This run uses the IHP SG13G2 PDK with a modified .lib file. The gates' delay, capacitance and power values were changed, so the results differ from those of the original IHP SG13G2. The other PDK files (.lef, .gds, wire RC) are unchanged.

$ cat src/rtl/alu_sched.sv
// alu_sched: two-requester round-robin scheduler for one shared, external,
// combinational 16-bit ALU. One operation is in flight at a time:
// IDLE (grant) -> EXEC (capture ALU result) -> RESP (hold until acked).
// Optional feature: define ALU_SCHED_OFL_CNT_EN to build a saturating
// overflow event counter on ofl_cnt; otherwise ofl_cnt is tied to zero.
module alu_sched #(
  parameter int PRIO_INIT = 0
) (
  input  logic        clk,
  input  logic        rst_n,
  input  logic [1:0]  req_vld,
  output logic [1:0]  req_rdy,
  input  logic [31:0] req_A,
  input  logic [31:0] req_B,
  input  logic [5:0]  req_op,
  input  logic [7:0]  req_ctl,
  output logic [1:0]  rsp_vld,
  input  logic [1:0]  rsp_ack,
  output logic [15:0] rsp_out,
  output logic        rsp_ofl,
  output logic        rsp_z,
  output logic [15:0] alu_A,
  output logic [15:0] alu_B,
  output logic [2:0]  alu_Op,
  output logic        alu_Cin,
  output logic        alu_invA,
  output logic        alu_invB,
  output logic        alu_sign,
  input  logic [15:0] alu_Out,
  input  logic        alu_Ofl,
  input  logic        alu_Z,
  output logic [15:0] ofl_cnt
);

  localparam logic [1:0] IDLE = 2'd0;
  localparam logic [1:0] EXEC = 2'd1;
  localparam logic [1:0] RESP = 2'd2;
  localparam logic       PTR_RST = (PRIO_INIT != 0);

  logic [1:0] r_state;
  logic       r_ptr;
  logic       r_gnt;

  logic [15:0] w_req_A   [2];
  logic [15:0] w_req_B   [2];
  logic [2:0]  w_req_op  [2];
  logic [3:0]  w_req_ctl [2];
  logic        w_pick;
  logic        w_xfer;

  // Unpack the per-requester operand fields from the packed buses.
  genvar gi;
  generate
    for (gi = 0; gi < 2; gi++) begin : g_unpack
      assign w_req_A[gi]   = req_A[16*gi +: 16];
      assign w_req_B[gi]   = req_B[16*gi +: 16];
      assign w_req_op[gi]  = req_op[3*gi +: 3];
      assign w_req_ctl[gi] = req_ctl[4*gi +: 4];
    end
  endgenerate

  // The pointer's requester wins if it asks; otherwise the other one may go.
  assign w_pick  = req_vld[r_ptr] ? r_ptr : ~r_ptr;
  assign w_xfer  = (r_state == IDLE) && (|req_vld);
  assign req_rdy = w_xfer ? (w_pick ? 2'b10 : 2'b01) : 2'b00;
  assign rsp_vld = (r_state == RESP) ? (r_gnt ? 2'b10 : 2'b01) : 2'b00;

  // Sequencing: grant in IDLE, single EXEC cycle, wait for ack in RESP.
  always_ff @(posedge clk or negedge rst_n) begin
    if (!rst_n) begin
      r_state <= IDLE;
      r_ptr   <= PTR_RST;
      r_gnt   <= 1'b0;
    end else begin
      case (r_state)
        IDLE: if (w_xfer) begin
          r_state <= EXEC;
          r_gnt   <= w_pick;
        end
        EXEC: r_state <= RESP;
        RESP: if (rsp_ack[r_gnt]) begin
          r_state <= IDLE;
          r_ptr   <= ~r_gnt;
        end
        default: r_state <= IDLE;
      endcase
    end
  end

  // Load the granted requester's operands onto the shared ALU on transfer;
  // they stay put until the next transfer so the result remains stable.
  always_ff @(posedge clk or negedge rst_n) begin
    if (!rst_n) begin
      alu_A    <= '0;
      alu_B    <= '0;
      alu_Op   <= '0;
      alu_Cin  <= 1'b0;
      alu_invA <= 1'b0;
      alu_invB <= 1'b0;
      alu_sign <= 1'b0;
    end else if (w_xfer) begin
      alu_A    <= w_req_A[w_pick];
      alu_B    <= w_req_B[w_pick];
      alu_Op   <= w_req_op[w_pick];
      alu_Cin  <= w_req_ctl[w_pick][0];
      alu_invA <= w_req_ctl[w_pick][1];
      alu_invB <= w_req_ctl[w_pick][2];
      alu_sign <= w_req_ctl[w_pick][3];
    end
  end

  // Capture the ALU result during the EXEC cycle.
  always_ff @(posedge clk or negedge rst_n) begin
    if (!rst_n) begin
      rsp_out <= '0;
      rsp_ofl <= 1'b0;
      rsp_z   <= 1'b0;
    end else if (r_state == EXEC) begin
      rsp_out <= alu_Out;
      rsp_ofl <= alu_Ofl;
      rsp_z   <= alu_Z;
    end
  end

`ifdef ALU_SCHED_OFL_CNT_EN
  logic [15:0] r_ofl_cnt;

  // Count overflowing operations, holding at the maximum instead of wrapping.
  always_ff @(posedge clk or negedge rst_n) begin
    if (!rst_n) begin
      r_ofl_cnt <= '0;
    end else if ((r_state == EXEC) && alu_Ofl && (r_ofl_cnt != 16'hFFFF)) begin
      r_ofl_cnt <= r_ofl_cnt + 16'd1;
    end
  end

  assign ofl_cnt = r_ofl_cnt;
`else
  assign ofl_cnt = 16'h0000;
`endif

endmodule
$ cat config.mk
export PLATFORM = ihp-sg13g2
export DESIGN_NAME = alu_sched
export DESIGN_NICKNAME = d
export VERILOG_FILES = /design/src/rtl/alu_sched.sv
export SDC_FILE = /design/constraint.sdc
export NUM_CORES = 1
export LEC_CHECK = 0
export ABC_AREA = 1
export BUFFER_PORTS_ARGS = -buffer_cell sg13g2_buf_2
export CORE_MARGIN = 24
export CORE_UTILIZATION = 30
export CTS_BUF_LIST = sg13g2_buf_8
export DETAILED_ROUTE_END_ITERATION = 8
export LIB_FILES = /design/modified/sg13g2_stdcell_typ_1p20V_25C.lib
export PLACE_DENSITY_LB_ADDON = 0.08
export SLEW_MARGIN = 20
export SYNTH_ARGS = -nofsm -noshare
export SYNTH_HDL_FRONTEND = slang
export SYNTH_SLANG_ARGS = --single-unit
$ cat constraint.sdc
create_clock -name clk -period 1.01 [get_ports clk]
set_input_delay 0.0505 -clock clk [delete_from_list [all_inputs] [get_ports clk]]
set_output_delay 0.0505 -clock clk [all_outputs]
set_load 0.05 [all_outputs]
$ cat ihp-sg13g2_excerpts/config.mk
# Some lines of ihp-sg13g2/config.mk
# A value set with ?= is a default, which the design's own settings replace.
export DONT_USE_CELLS += \
sg13g2_lgcp_1 \
sg13g2_sighold \
sg13g2_slgcp_1 \
sg13g2_dfrbp_2
export CORE_MARGIN ?= 17.5
export PLACE_DENSITY ?= 0.65
export MIN_ROUTING_LAYER    ?= Metal2
export MAX_ROUTING_LAYER    ?= Metal5
$ cat ihp-sg13g2_excerpts/tech.lef
# Some lines of ihp-sg13g2/lef/sg13g2_tech.lef
LAYER Metal2
  TYPE ROUTING ;
  DIRECTION VERTICAL ;
  PITCH 0.48 ;
  WIDTH 0.20 ;
END Metal2
LAYER Metal3
  TYPE ROUTING ;
  DIRECTION HORIZONTAL ;
  PITCH 0.42 ;
  WIDTH 0.20 ;
END Metal3
LAYER Metal4
  TYPE ROUTING ;
  DIRECTION VERTICAL ;
  PITCH 0.48 ;
  WIDTH 0.20 ;
END Metal4
LAYER Metal5
  TYPE ROUTING ;
  DIRECTION HORIZONTAL ;
  PITCH 0.42 ;
  WIDTH 0.20 ;
END Metal5
# Some lines of ihp-sg13g2/lef/sg13g2_stdcell.lef
SITE CoreSite
  CLASS CORE ;
  SIZE 0.48 BY 3.78 ;
END CoreSite
$ cat ihp-sg13g2_excerpts/setRC.tcl
# Some lines of ihp-sg13g2/setRC.tcl
# kohm/um and pF/um, for estimates until the routed wires are extracted.
set_layer_rc -layer Metal2 -resistance 2.53519E-03 -capacitance 1.69121E-04
set_layer_rc -layer Metal3 -resistance 1.54329E-03 -capacitance 1.82832E-04
set_layer_rc -layer Metal4 -resistance 6.31424E-04 -capacitance 1.66454E-04
set_layer_rc -layer Metal5 -resistance 6.84051E-04 -capacitance 8.57431E-05
set_wire_rc -signal -resistance 2.07259E-03 -capacitance 1.73072E-04
set_wire_rc -clock -resistance 2.48603E-03 -capacitance 1.44812E-04
$ cat ihp-sg13g2_excerpts/modified/cells.lib
/* Modified .lib (not the original IHP SG13G2 values) */
/* An excerpt, not the whole library; the values are the modified ones that the flow read. It holds,
   for a selection of cell families, the type with the most total area after synthesis of run 1. It
   also covers part of the worst setup path after synthesis of run 1. Delay tables are given for
   some arcs of that path, cut to the rows and columns near its slews and loads. Where several
   tables fit an arc's edges, the slowest sets its delay; tables that set no delay on this path are
   left out. The other tables are samples, cut to their first index points. Everything else is left
   out. */
/* /design/modified/sg13g2_stdcell_typ_1p20V_25C.lib (modified) */
library (sg13g2_stdcell_typ_1p20V_25C) {
  delay_model : table_lookup;
  capacitive_load_unit (1,pf);
  leakage_power_unit : "1pW";
  time_unit : "1ns";
  voltage_unit : "1V";
  input_threshold_pct_fall : 50;
  input_threshold_pct_rise : 50;
  nom_voltage : 1.2;
  output_threshold_pct_fall : 50;
  output_threshold_pct_rise : 50;
  slew_lower_threshold_pct_fall : 20;
  slew_lower_threshold_pct_rise : 20;
  slew_upper_threshold_pct_fall : 80;
  slew_upper_threshold_pct_rise : 80;
  power_lut_template (POWER_7x7ds1) {
    variable_1 : input_transition_time;
    variable_2 : total_output_net_capacitance;
  }
  lu_table_template (TIMING_DELAY_7x7ds1) {
    variable_1 : input_net_transition;
    variable_2 : total_output_net_capacitance;
  }
  power_lut_template (passive_POWER_7x1ds1) {
    variable_1 : input_transition_time;
  }
  cell (sg13g2_a21oi_2) {
    area : 14.5152;
    cell_leakage_power : 260.998;
    pin (Y) {
      direction : "output";
      function : "!((A1*A2)+B1)";
      max_capacitance : 0.6;
      timing () {
        related_pin : "B1";
        timing_sense : negative_unate;
        timing_type : combinational;
        when : "(A1 * !A2)";
        cell_fall (TIMING_DELAY_7x7ds1) {
          index_1 ("0.3294, 0.6408");
          index_2 ("0.001, 0.0468");
          values ( \
            "0.0697557, 0.230522", \
            "0.0884588, 0.315156" \
          );
        }
      }
    }
    pin (A1) {
      direction : "input";
      capacitance : 0.00424352;
      rise_capacitance : 0.00420342;
      fall_capacitance : 0.00428361;
    }
    pin (A2) {
      direction : "input";
      capacitance : 0.0044386;
      rise_capacitance : 0.00450509;
      fall_capacitance : 0.00437212;
    }
    pin (B1) {
      direction : "input";
      capacitance : 0.00411728;
      rise_capacitance : 0.0042206;
      fall_capacitance : 0.00401395;
    }
  }
  cell (sg13g2_buf_2) {
    area : 9.072;
    pin (X) {
      direction : "output";
      function : "A";
      max_capacitance : 0.6;
      timing () {
        related_pin : "A";
        timing_sense : positive_unate;
        timing_type : combinational;
        cell_rise (TIMING_DELAY_7x7ds1) {
          index_1 ("0.0186, 0.0966, 0.174");
          index_2 ("0.001, 0.0468");
          values ( \
            "0.0762529, 0.171635", \
            "0.127171, 0.224023", \
            "0.160117, 0.258983" \
          );
        }
      }
    }
    pin (A) {
      direction : "input";
      capacitance : 0.00220018;
      rise_capacitance : 0.00223692;
      fall_capacitance : 0.00216344;
    }
  }
  cell (sg13g2_buf_8) {
    area : 23.5872;
    cell_leakage_power : 928.205;
    pin (X) {
      direction : "output";
      function : "A";
      max_capacitance : 2.4;
      internal_power () {
        related_pin : "A";
        rise_power (POWER_7x7ds1) {
          index_1 ("0.0186, 0.0966");
          index_2 ("0.001, 0.1872, 0.312");
          values ( \
            "0.0376441, 0.0419494, 0.0421672", \
            "0.0369026, 0.0398817, 0.0409118" \
          );
        }
      }
    }
    pin (A) {
      direction : "input";
      capacitance : 0.00719526;
      rise_capacitance : 0.00731543;
      fall_capacitance : 0.00707508;
    }
  }
  cell (sg13g2_dfrbpq_1) {
    area : 48.9888;
    cell_leakage_power : 423.728;
    pin (Q) {
      direction : "output";
      function : "IQ";
      max_capacitance : 0.3;
      timing () {
        related_pin : "CLK";
        timing_sense : non_unate;
        timing_type : rising_edge;
        cell_rise (TIMING_DELAY_7x7ds1) {
          index_1 ("0.0186, 0.0966, 0.174");
          index_2 ("0.001, 0.0234");
          values ( \
            "0.214147, 0.303532", \
            "0.26562, 0.355792", \
            "0.300786, 0.390793" \
          );
        }
      }
    }
    pin (CLK) {
      direction : "input";
      capacitance : 0.00204956;
      rise_capacitance : 0.00219732;
      fall_capacitance : 0.00187718;
      internal_power () {
        rise_power (passive_POWER_7x1ds1) {
          index_1 ("0.0186, 0.0966");
          values ( \
            "0.00927931, 0.00895482" \
          );
        }
      }
    }
    pin (D) {
      direction : "input";
      capacitance : 0.00105052;
      rise_capacitance : 0.00104305;
      fall_capacitance : 0.00105799;
    }
    pin (RESET_B) {
      direction : "input";
      capacitance : 0.00376413;
      rise_capacitance : 0.00377148;
      fall_capacitance : 0.003758;
    }
    ff (IQ,IQN) {
      clear : "RESET_B'";
      clocked_on : "CLK";
      next_state : "D";
    }
  }
  cell (sg13g2_inv_1) {
    area : 5.4432;
    cell_leakage_power : 66.1534;
    pin (Y) {
      direction : "output";
      function : "!(A)";
      max_capacitance : 0.3;
    }
    pin (A) {
      direction : "input";
      capacitance : 0.0029248;
      rise_capacitance : 0.00297758;
      fall_capacitance : 0.00287202;
    }
  }
  cell (sg13g2_inv_2) {
    area : 7.2576;
    pin (Y) {
      direction : "output";
      function : "!(A)";
      max_capacitance : 0.6;
      timing () {
        related_pin : "A";
        timing_sense : negative_unate;
        timing_type : combinational;
        cell_fall (TIMING_DELAY_7x7ds1) {
          index_1 ("0.0966, 0.174");
          index_2 ("0.001, 0.0468");
          values ( \
            "0.0414039, 0.141871", \
            "0.0519843, 0.18294" \
          );
        }
      }
    }
    pin (A) {
      direction : "input";
      capacitance : 0.00578838;
      rise_capacitance : 0.00589193;
      fall_capacitance : 0.00568482;
    }
  }
  cell (sg13g2_mux2_1) {
    area : 18.144;
    cell_leakage_power : 229.095;
    pin (X) {
      direction : "output";
      function : "(!S*A0)+(S*A1)";
      max_capacitance : 0.3;
      timing () {
        related_pin : "A0";
        timing_sense : positive_unate;
        timing_type : combinational;
        cell_rise (TIMING_DELAY_7x7ds1) {
          index_1 ("0.0186, 0.0966, 0.174");
          index_2 ("0.001, 0.0234");
          values ( \
            "0.0894269, 0.169364", \
            "0.129626, 0.209939", \
            "0.156981, 0.238305" \
          );
        }
      }
    }
    pin (A0) {
      direction : "input";
      capacitance : 0.00241908;
      rise_capacitance : 0.00245602;
      fall_capacitance : 0.00238213;
    }
    pin (A1) {
      direction : "input";
      capacitance : 0.00250961;
      rise_capacitance : 0.0025464;
      fall_capacitance : 0.00247282;
    }
    pin (S) {
      direction : "input";
      capacitance : 0.00439377;
      rise_capacitance : 0.00443403;
      fall_capacitance : 0.00435351;
    }
  }
  cell (sg13g2_nand2_1) {
    area : 7.2576;
    cell_leakage_power : 94.2449;
    pin (Y) {
      direction : "output";
      function : "!(A*B)";
      max_capacitance : 0.3;
      internal_power () {
        related_pin : "B";
        rise_power (POWER_7x7ds1) {
          index_1 ("0.0186, 0.0966, 0.174");
          index_2 ("0.001, 0.0234");
          values ( \
            "0.00257032, 0.00276473", \
            "0.00236931, 0.00258536", \
            "0.0025226, 0.0025041" \
          );
        }
      }
    }
    pin (A) {
      direction : "input";
      capacitance : 0.00230874;
      rise_capacitance : 0.00234211;
      fall_capacitance : 0.00227538;
    }
    pin (B) {
      direction : "input";
      capacitance : 0.0023825;
      rise_capacitance : 0.00247682;
      fall_capacitance : 0.00228816;
    }
  }
  cell (sg13g2_nand2_2) {
    area : 10.8864;
    pin (Y) {
      direction : "output";
      function : "!(A*B)";
      max_capacitance : 0.6;
      timing () {
        related_pin : "A";
        timing_sense : negative_unate;
        timing_type : combinational;
        cell_rise (TIMING_DELAY_7x7ds1) {
          index_1 ("0.0186, 0.0966");
          index_2 ("0.001, 0.0468");
          values ( \
            "0.0186048, 0.0788907", \
            "0.0354644, 0.11771" \
          );
        }
      }
    }
    pin (A) {
      direction : "input";
      capacitance : 0.0044733;
      rise_capacitance : 0.00454738;
      fall_capacitance : 0.00439922;
    }
    pin (B) {
      direction : "input";
      capacitance : 0.0045705;
      rise_capacitance : 0.00476185;
      fall_capacitance : 0.00437916;
    }
  }
  cell (sg13g2_nor2_1) {
    area : 7.2576;
    cell_leakage_power : 58.8757;
    pin (Y) {
      direction : "output";
      function : "!(A+B)";
      max_capacitance : 0.3;
      timing () {
        related_pin : "A";
        timing_sense : negative_unate;
        timing_type : combinational;
        cell_rise (TIMING_DELAY_7x7ds1) {
          index_1 ("0.0186, 0.0966");
          index_2 ("0.039, 0.0648");
          values ( \
            "0.215411, 0.336921", \
            "0.241179, 0.363181" \
          );
        }
      }
    }
    pin (A) {
      direction : "input";
      capacitance : 0.00316231;
      rise_capacitance : 0.00313267;
      fall_capacitance : 0.00319195;
    }
    pin (B) {
      direction : "input";
      capacitance : 0.00303582;
      rise_capacitance : 0.00311248;
      fall_capacitance : 0.00295915;
    }
  }
  cell (sg13g2_o21ai_1) {
    area : 9.072;
    cell_leakage_power : 162.099;
    pin (Y) {
      direction : "output";
      function : "!((A1+A2)*B1)";
      max_capacitance : 0.3;
      timing () {
        related_pin : "A1";
        timing_sense : negative_unate;
        timing_type : combinational;
        cell_rise (TIMING_DELAY_7x7ds1) {
          index_1 ("0.0186, 0.0966, 0.174");
          index_2 ("0.001, 0.0234");
          values ( \
            "0.0634994, 0.212446", \
            "0.0905809, 0.24323", \
            "0.10819, 0.269577" \
          );
        }
      }
    }
    pin (A1) {
      direction : "input";
      capacitance : 0.00276467;
      rise_capacitance : 0.00284063;
      fall_capacitance : 0.00268871;
    }
    pin (A2) {
      direction : "input";
      capacitance : 0.00273929;
      rise_capacitance : 0.00289258;
      fall_capacitance : 0.002586;
    }
    pin (B1) {
      direction : "input";
      capacitance : 0.0026319;
      rise_capacitance : 0.00270569;
      fall_capacitance : 0.0025581;
    }
  }
  cell (sg13g2_tielo) {
    area : 7.2576;
    cell_leakage_power : 78.6733;
    pin (L_LO) {
      direction : "output";
      function : "0";
    }
  }
}
# results with the modified .lib
# Word-level counts from Yosys, hierarchy flattened

Index checks and enable logic that the tools add are counted.

Bitwise logic cells: 3
$mul: 0
Add/sub/neg operators: 0
Div/mod/pow operators: 0
Eq/ne operators: 4
Order comparisons: 3
Multiplexer cells: 24
Reduce and logical (&&, ||, !) cells: 6
Shifts and indexed selects: 0

Operators with widths:

| operator                                                   | number |
|---|---|
| two-way mux 16 bit                                         | 6 |
| two-way mux 2 bit                                          | 6 |
| two-way mux 4 bit                                          | 3 |
| two-way mux 3 bit                                          | 3 |
| one-hot mux 2 bit (3 select lines)                         | 1 |
| AND reduction 2 bit                                        | 3 |
| two-way mux 1 bit                                          | 5 |
| less-than comparator 1 x 2 -> 1 bit, second input constant | 2 |
| == test 2 x 1 -> 1 bit, second input constant              | 1 |
| == test 2 bit, second input constant                       | 1 |
| >= comparator 2 bit, second input constant                 | 1 |
| zero test 2 bit                                            | 1 |
| != test 2 x 1 -> 1 bit, second input constant              | 1 |
| != test 2 bit, second input constant                       | 1 |
| inverter 1 bit                                             | 2 |
| inverter 1 -> 2 bit                                        | 1 |
| OR reduction 2 bit                                         | 1 |
| logical AND 1 bit                                          | 1 |

Bits in registers: 61
Bits in latches: 0
Bits in read-only memories: 0
RAM bits: 0
Memories: 0

# Longest topological paths before layout

Gate-level depths: netlist of run 1.

Word-level depth: 7
Depth in mapped cells: 8
Mapped depth without buffers: 6

# Worst setup path after synthesis of run 1

No wires, ideal clock.

Path kind: register -> register
From: register r_ptr
To: register r_gnt
Period minus slack after synthesis: 1.113 ns
Setup slack: -0.103 ns
Data arrival time: 0.918 ns
Library setup time: 0.195 ns
Stages on the path, launching flop included: 7
Cells stage by stage: dfrbpq_1 -> inv_2 -> nand2_2 -> buf_2 -> nand2_1 -> nor2_1 -> a21oi_2

Word-level cells in the longest chain between the ends: 3
Elaborated cells on any way between the ends: 4
Those cells by class: 3 x mux; 1 x bitwise

RTL lines:

| item                                                  | line | source |
|---|---|---|
| start: declaration                                    | 41   | `logic r_ptr;` |
| start signal: assignment                              | 83   | `r_ptr <= ~r_gnt;` |
| two-way mux 1 bit (not written as such) (2 in series) | 63   | `assign w_pick = req_vld[r_ptr] ? r_ptr : ~r_ptr;` |
| two-way mux 1 bit (*)                                 | 63   |  |
| end signal: assignment                                | 78   | `r_gnt <= w_pick;` |
| end: declaration                                      | 42   | `logic r_gnt;` |

Mark *: on every way between the ends. The rest lies on a longest branch, timed or not. The select of a mux whose other input is x is not followed.
A chain may end at the register's enable or synchronous reset.

# Worst setup path after layout of run 1

From: register r_state[1]
To: register alu_B[0]

Word-level cells in the longest chain between the ends: 2

RTL lines:

| item                     | line | source |
|---|---|---|
| start: declaration       | 40   | `logic [1:0] r_state;` |
| start signal: assignment | 71   | `r_state <= IDLE;` |
| start signal: assignment | 77   | `r_state <= EXEC;` |
| start signal: assignment | 80   | `EXEC: r_state <= RESP;` |
| zero test 2 bit          | 64   | `assign w_xfer = (r_state == IDLE) && (\|req_vld);` |
| logical AND 1 bit        | 64   |  |
| end signal: assignment   | 103  | `alu_B <= w_req_B[w_pick];` |
| end: declaration         | 23   | `output logic [15:0] alu_B,` |

No other way between the ends.

# Use of the excerpt's cells after synthesis of run 1

Instances and area:

| cell            | number | total area (µm²) |
|---|---|---|
| dfrbpq_1        | 61     | 2988.3 |
| nand2_1         | 164    | 1190.2 |
| buf_8           | 14     | 330.2 |
| mux2_1          | 18     | 326.6 |
| buf_2           | 12     | 108.9 |
| nand2_2         | 4      | 43.5 |
| nor2_1          | 4      | 29.0 |
| inv_1           | 4      | 21.8 |
| a21oi_2         | 1      | 14.5 |
| o21ai_1         | 1      | 9.1 |
| inv_2           | 1      | 7.3 |
| tielo           | 1      | 7.3 |
| other types (9) | 102    | 947.1 |
| total           | 387    | 6023.8 |

# Cell delays on the worst setup path before layout of run 1

No wires, ideal clock.

Path kind: register -> register
Clock arrival at the launching flip-flop: 0.0000 ns

Arcs:

| cell     | arc    | edge in and out | input slew (ns) | load (pF) | cell delay (ns) |
|---|---|---|---|---|---|
| dfrbpq_1 | CLK->Q | rise->rise      | 0.0000          | 0.0156    | 0.2600 |
| inv_2    | A->Y   | rise->fall      | 0.1003          | 0.0088    | 0.0593 |
| nand2_2  | A->Y   | fall->rise      | 0.0405          | 0.0090    | 0.0349 |
| buf_2    | A->X   | rise->rise      | 0.0293          | 0.0233    | 0.1299 |
| nand2_1  | A->Y   | rise->fall      | 0.0798          | 0.0055    | 0.0636 |
| nor2_1   | A->Y   | fall->rise      | 0.0492          | 0.0542    | 0.2973 |
| a21oi_2  | B1->Y  | rise->fall      | 0.3729          | 0.0011    | 0.0726 |

Data arrival time: 0.9176 ns
Required time: 0.8149 ns
Setup slack: -0.1027 ns

# results with the modified .lib
==> flow_summary.rst, run 1 <==
.. list-table::
   :header-rows: 1

   * - Metric
     - Value
   * - Gp weighted congestion
     - about 0.58
   * - Overall via count from detail_route
     - 3265
   * - Number of setup violations in the final report
     - 61
   * - Count of buffering cells on the critical path with inverters included
     - 3
   * - Die height
     - 190 µm
   * - DRT Pass-1 Iters
     - 4
   * - Mapped Cells
     - 387
   * - Post-route cell area
     - 9240 µm²
   * - Overall track demand over capacity in global routing
     - 0.0663
   * - Synthesized area divided by synthesized cell count
     - approximately 16 µm²
   * - Maximum clock rate
     - 886 MHz
   * - Maximum root-to-sink buffer count
     - 2
   * - Maximum number of pins on one net before global-route repair
     - 17
   * - Final setup skew
     - 0.00524 ns
   * - # diodes
     - 0
   * - H-tree Lvls
     - 4
   * - Number of remaining DRC errors
     - 0
   * - Ordered cell list for the critical path
     - nor2_1 -> nor2b_2 -> buf_2 -> buf_2 -> buf_2 -> nand2_1 -> nand2_1
   * - Wire length after detailed routing
     - between 15000 and 20000 µm
   * - Highest-delay cell along the critical path
     - sg13g2_dfrbpq_1
   * - Number of stages on the worst hold path
     - 5
   * - Run status
     - finished, violations left
   * - Distinct cell type count of the synthesized netlist
     - 21
   * - Post-synthesis xor/xnor area fraction
     - 0
   * - Top library cells by usage in the layout, fill and taps aside
     - 188 x sg13g2_buf_2, 158 x sg13g2_nand2_1, 78 x sg13g2_nand3_1
   * - Routed wire length per instance
     - 26.6 µm
   * - Count of clock tree sinks
     - 61
   * - Number of clock buffers inserted by TritonCTS
     - 17
   * - Clock period minus worst slack
     - 1.13 ns
   * - Antenna-violating nets left
     - 0
   * - Signal arrival time at the worst endpoint
     - 1.26 ns
   * - Final setup margin
     - -0.119 ns
   * - Ports
     - between 150 and 200
   * - Number of hold-slack violations in the final timing report
     - 0
   * - Floorplan die width
     - 190 µm
   * - Metal2 wire length
     - 9830 µm
   * - Utilization after layout
     - 0.480
   * - CP required
     - 1.14 ns
   * - CTS clock-pin slew for the worst setup and hold paths
     - 0.04 ns
   * - Cell total after placement
     - between 500 and 600
   * - Cell family with the largest share of critical-path delay
     - buffers and inverters
   * - Worst r2r path cells
     - 7
   * - Post-route clock period utilization
     - 1.12
   * - Commonest non-fill, non-tap cell in the layout
     - sg13g2_buf_2
   * - DP HPWL
     - 14400 µm
   * - Sort of element at the start of the critical path
     - register
   * - Flip-flop and latch count after synthesis
     - 61
   * - Compound-gate portion of the synthesized area
     - 0.00392
   * - Critical path start-end classification
     - register to register
   * - Per-cell via count in the routed design
     - 4.89
   * - Initial antenna violation count
     - 0
   * - Multiplexer area fraction after synthesis
     - 0.0542
   * - Detail Route Metal3 WL
     - just under 8000 µm
   * - Number of max-fanout violations in the final report
     - 1
   * - Main synth FF type
     - sg13g2_dfrbpq_1
   * - Standard cell area after detailed placement
     - 7630 µm²
   * - Number of cells on the critical path
     - 7
   * - Final net count
     - 769
   * - Number of cell rows
     - 36
   * - Global-route wire length before repair
     - about 26000 µm
   * - Worst slack after detailed placement
     - -0.0832 ns
   * - Final TNS setup
     - -4.86 ns
   * - Main combinational cell family by area after synthesis
     - simple AND/OR/NAND/NOR gates
   * - Skew-Pair Late Insertion Delay
     - 0.29 ns
   * - Initial core utilization
     - 0.313
   * - Sequential fraction of the synthesis area
     - 0.496
   * - Starting DRT DRC Count
     - 78
   * - Cell area after synthesis
     - 6020 µm²
   * - Vias in the first global route
     - 3680
   * - Core footprint
     - 19300 µm²
   * - Worst-Margin Slew
     - 0.220 ns
   * - Highest signal layer in the routed design
     - Metal4
   * - Wire length on Metal4
     - 81 µm
   * - Clock tree root buffer cell
     - sg13g2_buf_8
   * - Path type of the worst min-delay path
     - input pin to register
   * - Number of buffers inserted by port buffering
     - 162
   * - Final count of pins violating max slew
     - 0
   * - Area Overhead vs Synth
     - 53.5%
   * - Largest incremental delay on the critical path
     - between 0.2 and 0.25 ns
   * - CTS tree
     - built
   * - CP max FO
     - 7
   * - Unrepaired setup endpoints after global routing
     - yes
   * - Final standard cell count with taps included and fillers excluded
     - ~670
   * - Well Taps
     - 0
   * - P_leak
     - 913 nW
   * - Headroom to the max-slew limit
     - 0.912
   * - Crit path top cell by count
     - sg13g2_buf_2
   * - Power density normalized to cell area
     - approximately 1400 nW/µm²
   * - Simple-gate share of the synthesized area
     - 0.335
   * - Total of warnings raised by yosys
     - 1
   * - Largest vdd supply drop
     - around 0.028 V
   * - Share of cells above drive strength 1
     - 0.382
   * - Violated checks
     - max-fanout violations, negative setup slack
   * - Max-cap violation count
     - 0
   * - Type of destination of the critical path
     - register
   * - Total global routing overflow
     - 0
   * - Total die area
     - 36000 µm²
==> cell usage after synthesis, types with 2 or more instances <==
library cell / number / area, µm²
sg13g2_nand2_1: 164 / 1190
sg13g2_nand3_1: 78 / 708
sg13g2_dfrbpq_1: 61 / 2990
sg13g2_mux2_1: 18 / 327
sg13g2_buf_1: 16 / 116
sg13g2_buf_8: 14 / 330
sg13g2_buf_2: 12 / 109
sg13g2_inv_1: 4 / 21.8
sg13g2_nand2_2: 4 / 43.5
sg13g2_nor2_1: 4 / 29.0
sg13g2_nor3_1: 2 / 18.1
==> metrics by stage <==
stage	hold WS, ns	power (mW)
floorplan	0.156	8.60
detailed placement	0.266	10.1
global route	0.00315	13.6
CTS	0.000732	12.7
finish	0.0154	12.8
global placement	0.260	10.0
==> final timing paths <==
kind	from	endpoint	slack [ns]
max reg2reg	r_state[1]$_DFFE_PN0P_	alu_B[0]$_DFFE_PN0P_	-0.12
min	req_A[26]	alu_A[10]$_DFFE_PN0P_	0.02
max	r_state[1]$_DFFE_PN0P_	alu_B[0]$_DFFE_PN0P_	-0.12
max in group asynchronous	rst_n	alu_B[0]$_DFFE_PN0P_	0.41
min in group asynchronous	rst_n	alu_A[6]$_DFFE_PN0P_	0.08
min reg2reg	alu_A[8]$_DFFE_PN0P_	alu_A[8]$_DFFE_PN0P_	0.36
==> area by class of cell <==
class | count | area (µm²)
fill | 1209 | 10000
inverter | 7 | 58.1
sequential | 61 | 2990
timing repair buffer | 289 | 3250
multi-input combinational | 275 | 2410
clock inverter | 3 | 16.3
tie | 16 | 116
clock buffer | 17 | 401
==> what timing repair did <==
item / 4_1_cts / 5_1_grt
setup endpoints to repair: 43 / 63
hold buffers: 29 / 6
pin swaps: 3 / 5
setup buffers: 11 / 4
gates resized for setup: 56 / 19
cloned: 0 / 0
endpoints found under the hold margin: 26 / 5
==> state kept, by name, indices dropped and copies added, names as in the netlist <==
register,cells
alu_Op,3
alu_A,16
alu_invA,1
rsp_out,16
alu_invB,1
alu_sign,1
alu_B,16
rsp_ofl,1
r_gnt,1
r_ptr,1
r_state,2
rsp_z,1
alu_Cin,1
==> cells by family (layout without fill, tap and decap cells) <==
| family | count (synthesis) | count (layout) |
|---|---|---|
| buffers and inverters | 50 | 316 |
| muxes | 18 | 18 |
| other | 1 | 16 |
| AOI/OAI and AO/OA | 2 | 2 |
| and+or+nand+nor | 255 | 255 |
| DFF | 61 | 61 |
==> worst reg2reg max path, delay by kind of cell (launching register included) <==
family / cells / stage delay (ns)
simple gates: 4 / 0.28
flops: 1 / 0.24
buf+inv: 3 / 0.45
==> where the power goes <==
group | total [mW] | switching [mW] | internal, mW
Clock | 1.85 | 0.599 | 1.25
Sequential | 4.46 | 0.337 | 4.12
Combinational | 6.47 | 3.63 | 2.84
Total | 12.8 | 4.56 | 8.21
==> layer usage <==
layer | up-vias | global-route usage
Metal1 | 1828 | -
Metal2 | 1412 | 0.165
Metal3 | 25 | 0.106
Metal4 | 0 | 0
Metal5 | - | 0
(Power assumes the default switching activity.)
==> run 2, diff against run 1 <==
Settings changed: BUFFER_PORTS_ARGS -buffer_cell sg13g2_buf_2 to -buffer_cell sg13g2_buf_4, REMOVE_ABC_BUFFERS set to 1.
# results with the modified .lib
==> run 2 against run 1 <==
The flow still finishes with violations (max-fanout violations, negative setup slack). Worst setup slack worse by 0.0080 ns. Power up 13%. Clock power about the same. Via count up 4.6%. Combinational power up 25%. Core utilization up 9.4 points. Fmax down 0.70%. Non-clock buffer count up 29.
==> flow_summary.rst, run 2 (synthesis gave the netlist of run 1 again) <==
.. list-table::
   :header-rows: 1

   * - Metric
     - Value
   * - Run status
     - finished, violations left
   * - Violated checks
     - max-fanout violations, negative setup slack
   * - Signal arrival time at the worst endpoint
     - 1.09 ns
   * - Path type of the worst min-delay path
     - input pin to register
   * - Clock period minus worst slack
     - roughly 1.1 ns
   * - Clock tree root buffer cell
     - sg13g2_buf_8
   * - Final setup skew
     - 0.00504 ns
   * - Count of clock tree sinks
     - 61
   * - Final TNS setup
     - -4.95 ns
   * - Number of remaining DRC errors
     - 0
   * - Core footprint
     - 19300 µm²
   * - Largest regs
     - alu_A: 16 flops, alu_B: 16 flops, rsp_out: 16 flops
   * - Type of destination of the critical path
     - output pin
   * - Max-cap violation count
     - 0
   * - Sink of the worst hold path
     - alu_A[14]$_DFFE_PN0P_
   * - Routed wire length per instance
     - 27.4 µm
   * - Overall track demand over capacity in global routing
     - 0.0704
   * - CTS clock-pin slew for the worst setup and hold paths
     - 0.04 ns
   * - Number of setup violations in the final report
     - between 60 and 70
   * - Number of hold-slack violations in the final timing report
     - 0
   * - Largest vdd supply drop
     - 0.0179 V
   * - Ports
     - 179
   * - Headroom to the max-slew limit
     - 0.890
   * - Initial core utilization
     - 0.313
   * - CP required
     - 0.96 ns
   * - H-tree Lvls
     - 4
   * - CP max FO
     - 3
   * - Utilization after layout
     - 0.574
   * - Overall via count from detail_route
     - 3414
   * - Commonest non-fill, non-tap cell in the layout
     - sg13g2_buf_4
   * - Filler Cells Inserted
     - roughly 1000
   * - Maximum clock rate
     - 879 MHz
   * - DRT Pass-1 Iters
     - 4
   * - Worst-Margin Slew
     - ~0.28 ns
   * - Final setup margin
     - -0.127 ns
   * - Wire length on Metal4
     - around 170 µm
   * - Reg2reg end
     - alu_A[1]$_DFFE_PN0P_
   * - Sort of element at the start of the critical path
     - register
   * - Final count of pins violating max slew
     - 0
   * - Vias in the first global route
     - 3759
   * - Detail Route Metal3 WL
     - 8120 µm
   * - Antenna-violating nets left
     - 0
   * - Total global routing overflow
     - 0
   * - Floorplan die width
     - 190 µm
   * - Final net count
     - 798
   * - Number of clock buffers inserted by TritonCTS
     - 17
   * - # diodes
     - 0
   * - Reg2reg start
     - r_ptr$_DFFE_PN0P_
   * - Top library cells by usage in the layout, fill and taps aside
     - 160 x sg13g2_buf_4, 136 x sg13g2_nand2_1, 78 x sg13g2_nand3_1
   * - Maximum root-to-sink buffer count
     - 2
   * - Initial antenna violation count
     - 0
   * - Per-cell via count in the routed design
     - slightly below 5
   * - P_leak
     - 836 nW
   * - CTS tree
     - built
   * - Number of max-fanout violations in the final report
     - 1
   * - Wire length after detailed routing
     - roughly 19000 µm
   * - Metal2 wire length
     - 10800 µm
   * - Gp weighted congestion
     - 0.560
   * - Number of buffers inserted by port buffering
     - ~160
   * - Well Taps
     - 0
   * - Unrepaired setup endpoints after global routing
     - yes
   * - Source of the critical timing path
     - r_state[1]$_DFFE_PN0P_
   * - Die height
     - 190 µm
   * - DP HPWL
     - 15500 µm
   * - Power density normalized to cell area
     - 1310 nW/µm²
   * - Setup slack of the worst register-to-register path
     - -0.12 ns
   * - Number of cell rows
     - 36
   * - Worst r2r path cells
     - 8
   * - Worst slack after detailed placement
     - -0.134 ns
   * - Critical path start-end classification
     - register to output pin
   * - Start point of the worst hold path
     - req_A[14]
   * - Post-route clock period utilization
     - 1.13
   * - Total die area
     - about 36000 µm²
   * - Share of cells above drive strength 1
     - 0.435
   * - Number of stages on the worst hold path
     - 5
   * - Starting DRT DRC Count
     - 117
   * - Maximum number of pins on one net before global-route repair
     - 17
   * - Area Overhead vs Synth
     - 83.6%
   * - Global-route wire length before repair
     - 27600 µm
   * - Skew-Pair Late Insertion Delay
     - ~0.3 ns
[run 2: cell types whose count changed in the layout (fill, tap and decap cells not counted), moves of 10 or more]
cell	change
sg13g2_buf_2	-159
sg13g2_nand2_1	-22
sg13g2_buf_4	+158
sg13g2_buf_16	+10
sg13g2_nand2_2	+22
sg13g2_buf_8	+14
[run 2: per-stage QoR]
| step | hold WS (ns) | std cells | area (µm²) | power [mW] |
|---|---|---|---|---|
| 2_1_floorplan | 0.156 | 359 | 5530 | 7.96 |
| 3_3_place_gp | 0.264 | 619 | 8680 | 10.8 |
| 3_5_place_dp | 0.270 | 619 | 8680 | 10.8 |
| 4_1_cts | 0.00000749 | 679 | 10000 | 13.4 |
| 5_1_grt | -0.00304 | 697 | 11100 | 15.3 |
| 6_report | 0.0132 | 697 | 11100 | 14.5 |
[run 2: repair_timing]
action / CTS / global route
setup buffers: 11 / 8
endpoints found under the hold margin: 26 / 9
pin swaps: 6 / 15
resized for setup: 49 / 96
hold buffers: 29 / 11
endpoints found under the setup margin: 56 / 65
[run 2: cell type report]
class	count	area, µm²	share of cell area
Timing Repair Buffer	318	4970	0.450
Multi-Input combinational cell	275	2500	0.226
Clock buffer	17	401	0.0362
Sequential cell	61	2990	0.271
Inverter	7	65.3	0.00590
Clock inverter	3	16.3	0.00148
Tie cell	16	116	0.0105
[run 2: worst max-delay path by stage]
stage	endpoint	depth (start not counted)	slack, ns
detailed placement	alu_A[14]$_DFFE_PN0P_	8	-0.13
finish	req_rdy[0]	6	-0.13
CTS	req_rdy[0]	6	-0.14
global route	req_rdy[0]	6	-0.21
floorplan	r_gnt$_DFFE_PN0P_	5	-0.42
global placement	alu_A[14]$_DFFE_PN0P_	8	-0.13
[run 2: critical path: stages, from the launching register on]
cell	delay, ns
sg13g2_dfrbpq_2	0.27
sg13g2_nor2_2	0.04
sg13g2_nor2b_2	0.14
sg13g2_inv_8	0.06
sg13g2_buf_16	0.10
sg13g2_nor2_2	0.06
sg13g2_buf_8	0.13
[run 2: metal layers]
| layer | global-route usage | share of wire | up-vias |
|---|---|---|---|
| Metal4 | 0 | 0.0088 | 0 |
| Metal2 | 0.178 | 0.57 | 1506 |
| Metal5 | 0 | 0 | - |
| Metal1 | - | - | 1886 |
| Metal3 | 0.111 | 0.42 | 22 |
[run 2: power breakdown]
part           internal [mW]  total, mW  switching [mW]
clock                   1.25       1.85           0.594
sequential              4.13       4.53           0.400
combinational           4.22       8.09            3.86
==> run 3, diff against run 2 <==
Settings changed: PLACE_DENSITY set to 0.55, PLACE_DENSITY_LB_ADDON 0.08 to not set.
# results with the modified .lib
==> run 3 against run 2 <==
Core utilization shrank 4.3 points. Power down 7.6%. Via count shrank 1.1%. Flip-flop and latch count did not move. Final area decreased by 7.4%. Worst setup slack lost 0.0031 ns. Cell count fell by 2.0%. The flow still finishes with violations (max-fanout violations, negative setup slack). Combinational power is 13% lower. Sequential power about the same. Worst hold slack worse by 0.0049 ns.
==> flow_summary.rst, run 3 (synthesis gave the netlist of run 1 again) <==
.. list-table::
   :header-rows: 1

   * - Metric
     - Value
   * - Total die area
     - 36000 µm²
   * - Core footprint
     - 19300 µm²
   * - CTS tree
     - built
   * - Tot Pwr
     - about 13 mW
   * - Filler Cells Inserted
     - roughly 1100
   * - Commonest non-fill, non-tap cell in the layout
     - sg13g2_buf_4
   * - Start point of the worst hold path
     - req_B[26]
   * - Type of destination of the critical path
     - output pin
   * - CP max FO
     - 4
   * - Reg2reg start
     - r_state[1]$_DFFE_PN0P_
   * - DRT Pass-1 Iters
     - 4
   * - Antenna-violating nets left
     - 0
   * - Path type of the worst min-delay path
     - input pin to register
   * - Clock tree root buffer cell
     - sg13g2_buf_8
   * - P_leak
     - 872 nW
   * - Number of clock buffers inserted by TritonCTS
     - 17
   * - Post-route cell area
     - around 10000 µm²
   * - Headroom to the max-slew limit
     - 0.893
   * - Die height
     - 190 µm
   * - Power density normalized to cell area
     - 1310 nW/µm²
   * - Largest regs
     - alu_A: 16 flops, alu_B: 16 flops, rsp_out: 16 flops
   * - Worst slack after detailed placement
     - -0.0993 ns
   * - Final count of pins violating max slew
     - 0
   * - Final net count
     - 784
   * - Worst-Margin Slew
     - between 0.2 and 0.3 ns
   * - Maximum root-to-sink buffer count
     - 2
   * - Well Taps
     - 0
   * - Critical path start-end classification
     - register to output pin
   * - Signal arrival time at the worst endpoint
     - 1.09 ns
   * - Initial core utilization
     - 0.313
   * - Global-route wire length before repair
     - 27300 µm
   * - Wire length after detailed routing
     - 18600 µm
   * - Share of cells above drive strength 1
     - 0.369
   * - Per-cell via count in the routed design
     - 4.94
   * - Sort of element at the start of the critical path
     - register
   * - Violated checks
     - max-fanout violations, negative setup slack
   * - Vias in the first global route
     - 3748
   * - Overall via count from detail_route
     - 3376
   * - H-tree Lvls
     - 4
   * - Maximum number of pins on one net before global-route repair
     - 17
   * - Ports
     - 179
   * - Maximum clock rate
     - 877 MHz
   * - Number of buffers inserted by port buffering
     - 162
   * - Number of setup violations in the final report
     - 45
   * - Gp weighted congestion
     - 0.582
   * - Final setup margin
     - -0.130 ns
   * - Cell total after placement
     - approximately 610
   * - Skew-Pair Late Insertion Delay
     - 0.30 ns
   * - Run status
     - finished, violations left
   * - Top library cells by usage in the layout, fill and taps aside
     - 162 x sg13g2_buf_4, 161 x sg13g2_nand2_1, 78 x sg13g2_nand3_1
   * - Number of remaining DRC errors
     - 0
   * - Final setup skew
     - 0.00425 ns
   * - Number of hold-slack violations in the final timing report
     - 0
   * - Number of cell rows
     - 36
   * - Routed wire length per instance
     - between 20 and 30 µm
   * - Clock period minus worst slack
     - between 1 and 1.5 ns
   * - CP required
     - about 0.96 ns
   * - Final TNS setup
     - -3.95 ns
   * - Initial antenna violation count
     - 0
   * - Worst slack on hold paths
     - between 0.008 and 0.009 ns
   * - Max-cap violation count
     - 0
   * - Largest vdd supply drop
     - 0.0786 V
   * - Number of max-fanout violations in the final report
     - 1
   * - CTS clock-pin slew for the worst setup and hold paths
     - 0.04 ns
   * - Utilization after layout
     - 0.531
   * - Total global routing overflow
     - 0
   * - Count of clock tree sinks
     - 61
   * - Starting DRT DRC Count
     - 99
   * - # diodes
     - 0
   * - DP HPWL
     - between 15000 and 20000 µm
   * - Source of the critical timing path
     - r_state[1]$_DFFE_PN0P_
   * - Overall track demand over capacity in global routing
     - 0.0694
   * - Unrepaired setup endpoints after global routing
     - yes
   * - Final standard cell count with taps included and fillers excluded
     - 683
   * - Post-route clock period utilization
     - 1.13
   * - Area Overhead vs Synth
     - 70.0%
   * - Standard cell area after detailed placement
     - 8580 µm²
   * - Floorplan die width
     - 190 µm
-- run 3: critical path, stage by stage (launching register included) --
cell	delay (ns)
sg13g2_dfrbpq_2	0.26
sg13g2_nor2_2	0.05
sg13g2_nor2b_2	0.14
sg13g2_inv_8	0.05
sg13g2_buf_16	0.10
sg13g2_nor2_2	0.06
sg13g2_buf_8	0.13
-- run 3: what timing repair did --
| item | 4_1_cts | 5_1_grt |
|---|---|---|
| setup buffers | 7 | 5 |
| hold buffers | 41 | 3 |
| resized for setup | 41 | 30 |
| endpoints found under the hold margin | 32 | 2 |
| setup endpoints to repair | 61 | 63 |
| pin swaps | 5 | 3 |
-- run 3: per-layer routing --
layer   up-vias  track usage  wire [µm]
Metal2     1484        0.170      10000
Metal3       37        0.112       8260
Metal1     1855            -          -
Metal4        0      0.00185        300
Metal5        -            0          0
-- run 3: worst paths after layout --
check                                         end  slack [ns]  depth (start not counted)
max                                    req_rdy[0]       -0.13                          6
min                         alu_B[10]$_DFFE_PN0P_       0.008                          5
max reg2reg                 alu_A[10]$_DFFE_PN0P_       -0.13                          7
min reg2reg                  alu_B[3]$_DFFE_PN0P_        0.36                          2
max in group asynchronous  rsp_out[5]$_DFFE_PN0P_        0.51                          3
min in group asynchronous    alu_invA$_DFFE_PN0P_        0.19                          2
-- run 3: power by group --
| part | switching (mW) | internal [mW] | total [mW] |
|---|---|---|---|
| registers | 0.381 | 4.13 | 4.51 |
| clock network | 0.601 | 1.25 | 1.86 |
| logic | 3.69 | 3.31 | 7.00 |
-- run 3: final cells by class --
cell class              instances  area, µm²  area share
tie cells                      16        116      0.0113
clock inverters                 3       16.3     0.00159
inverters                       7       58.1     0.00567
multi-input cells             275       2410       0.235
clock buffers                  17        401      0.0392
flip-flops and latches         61       2990       0.292
repair buffers                304       4250       0.415
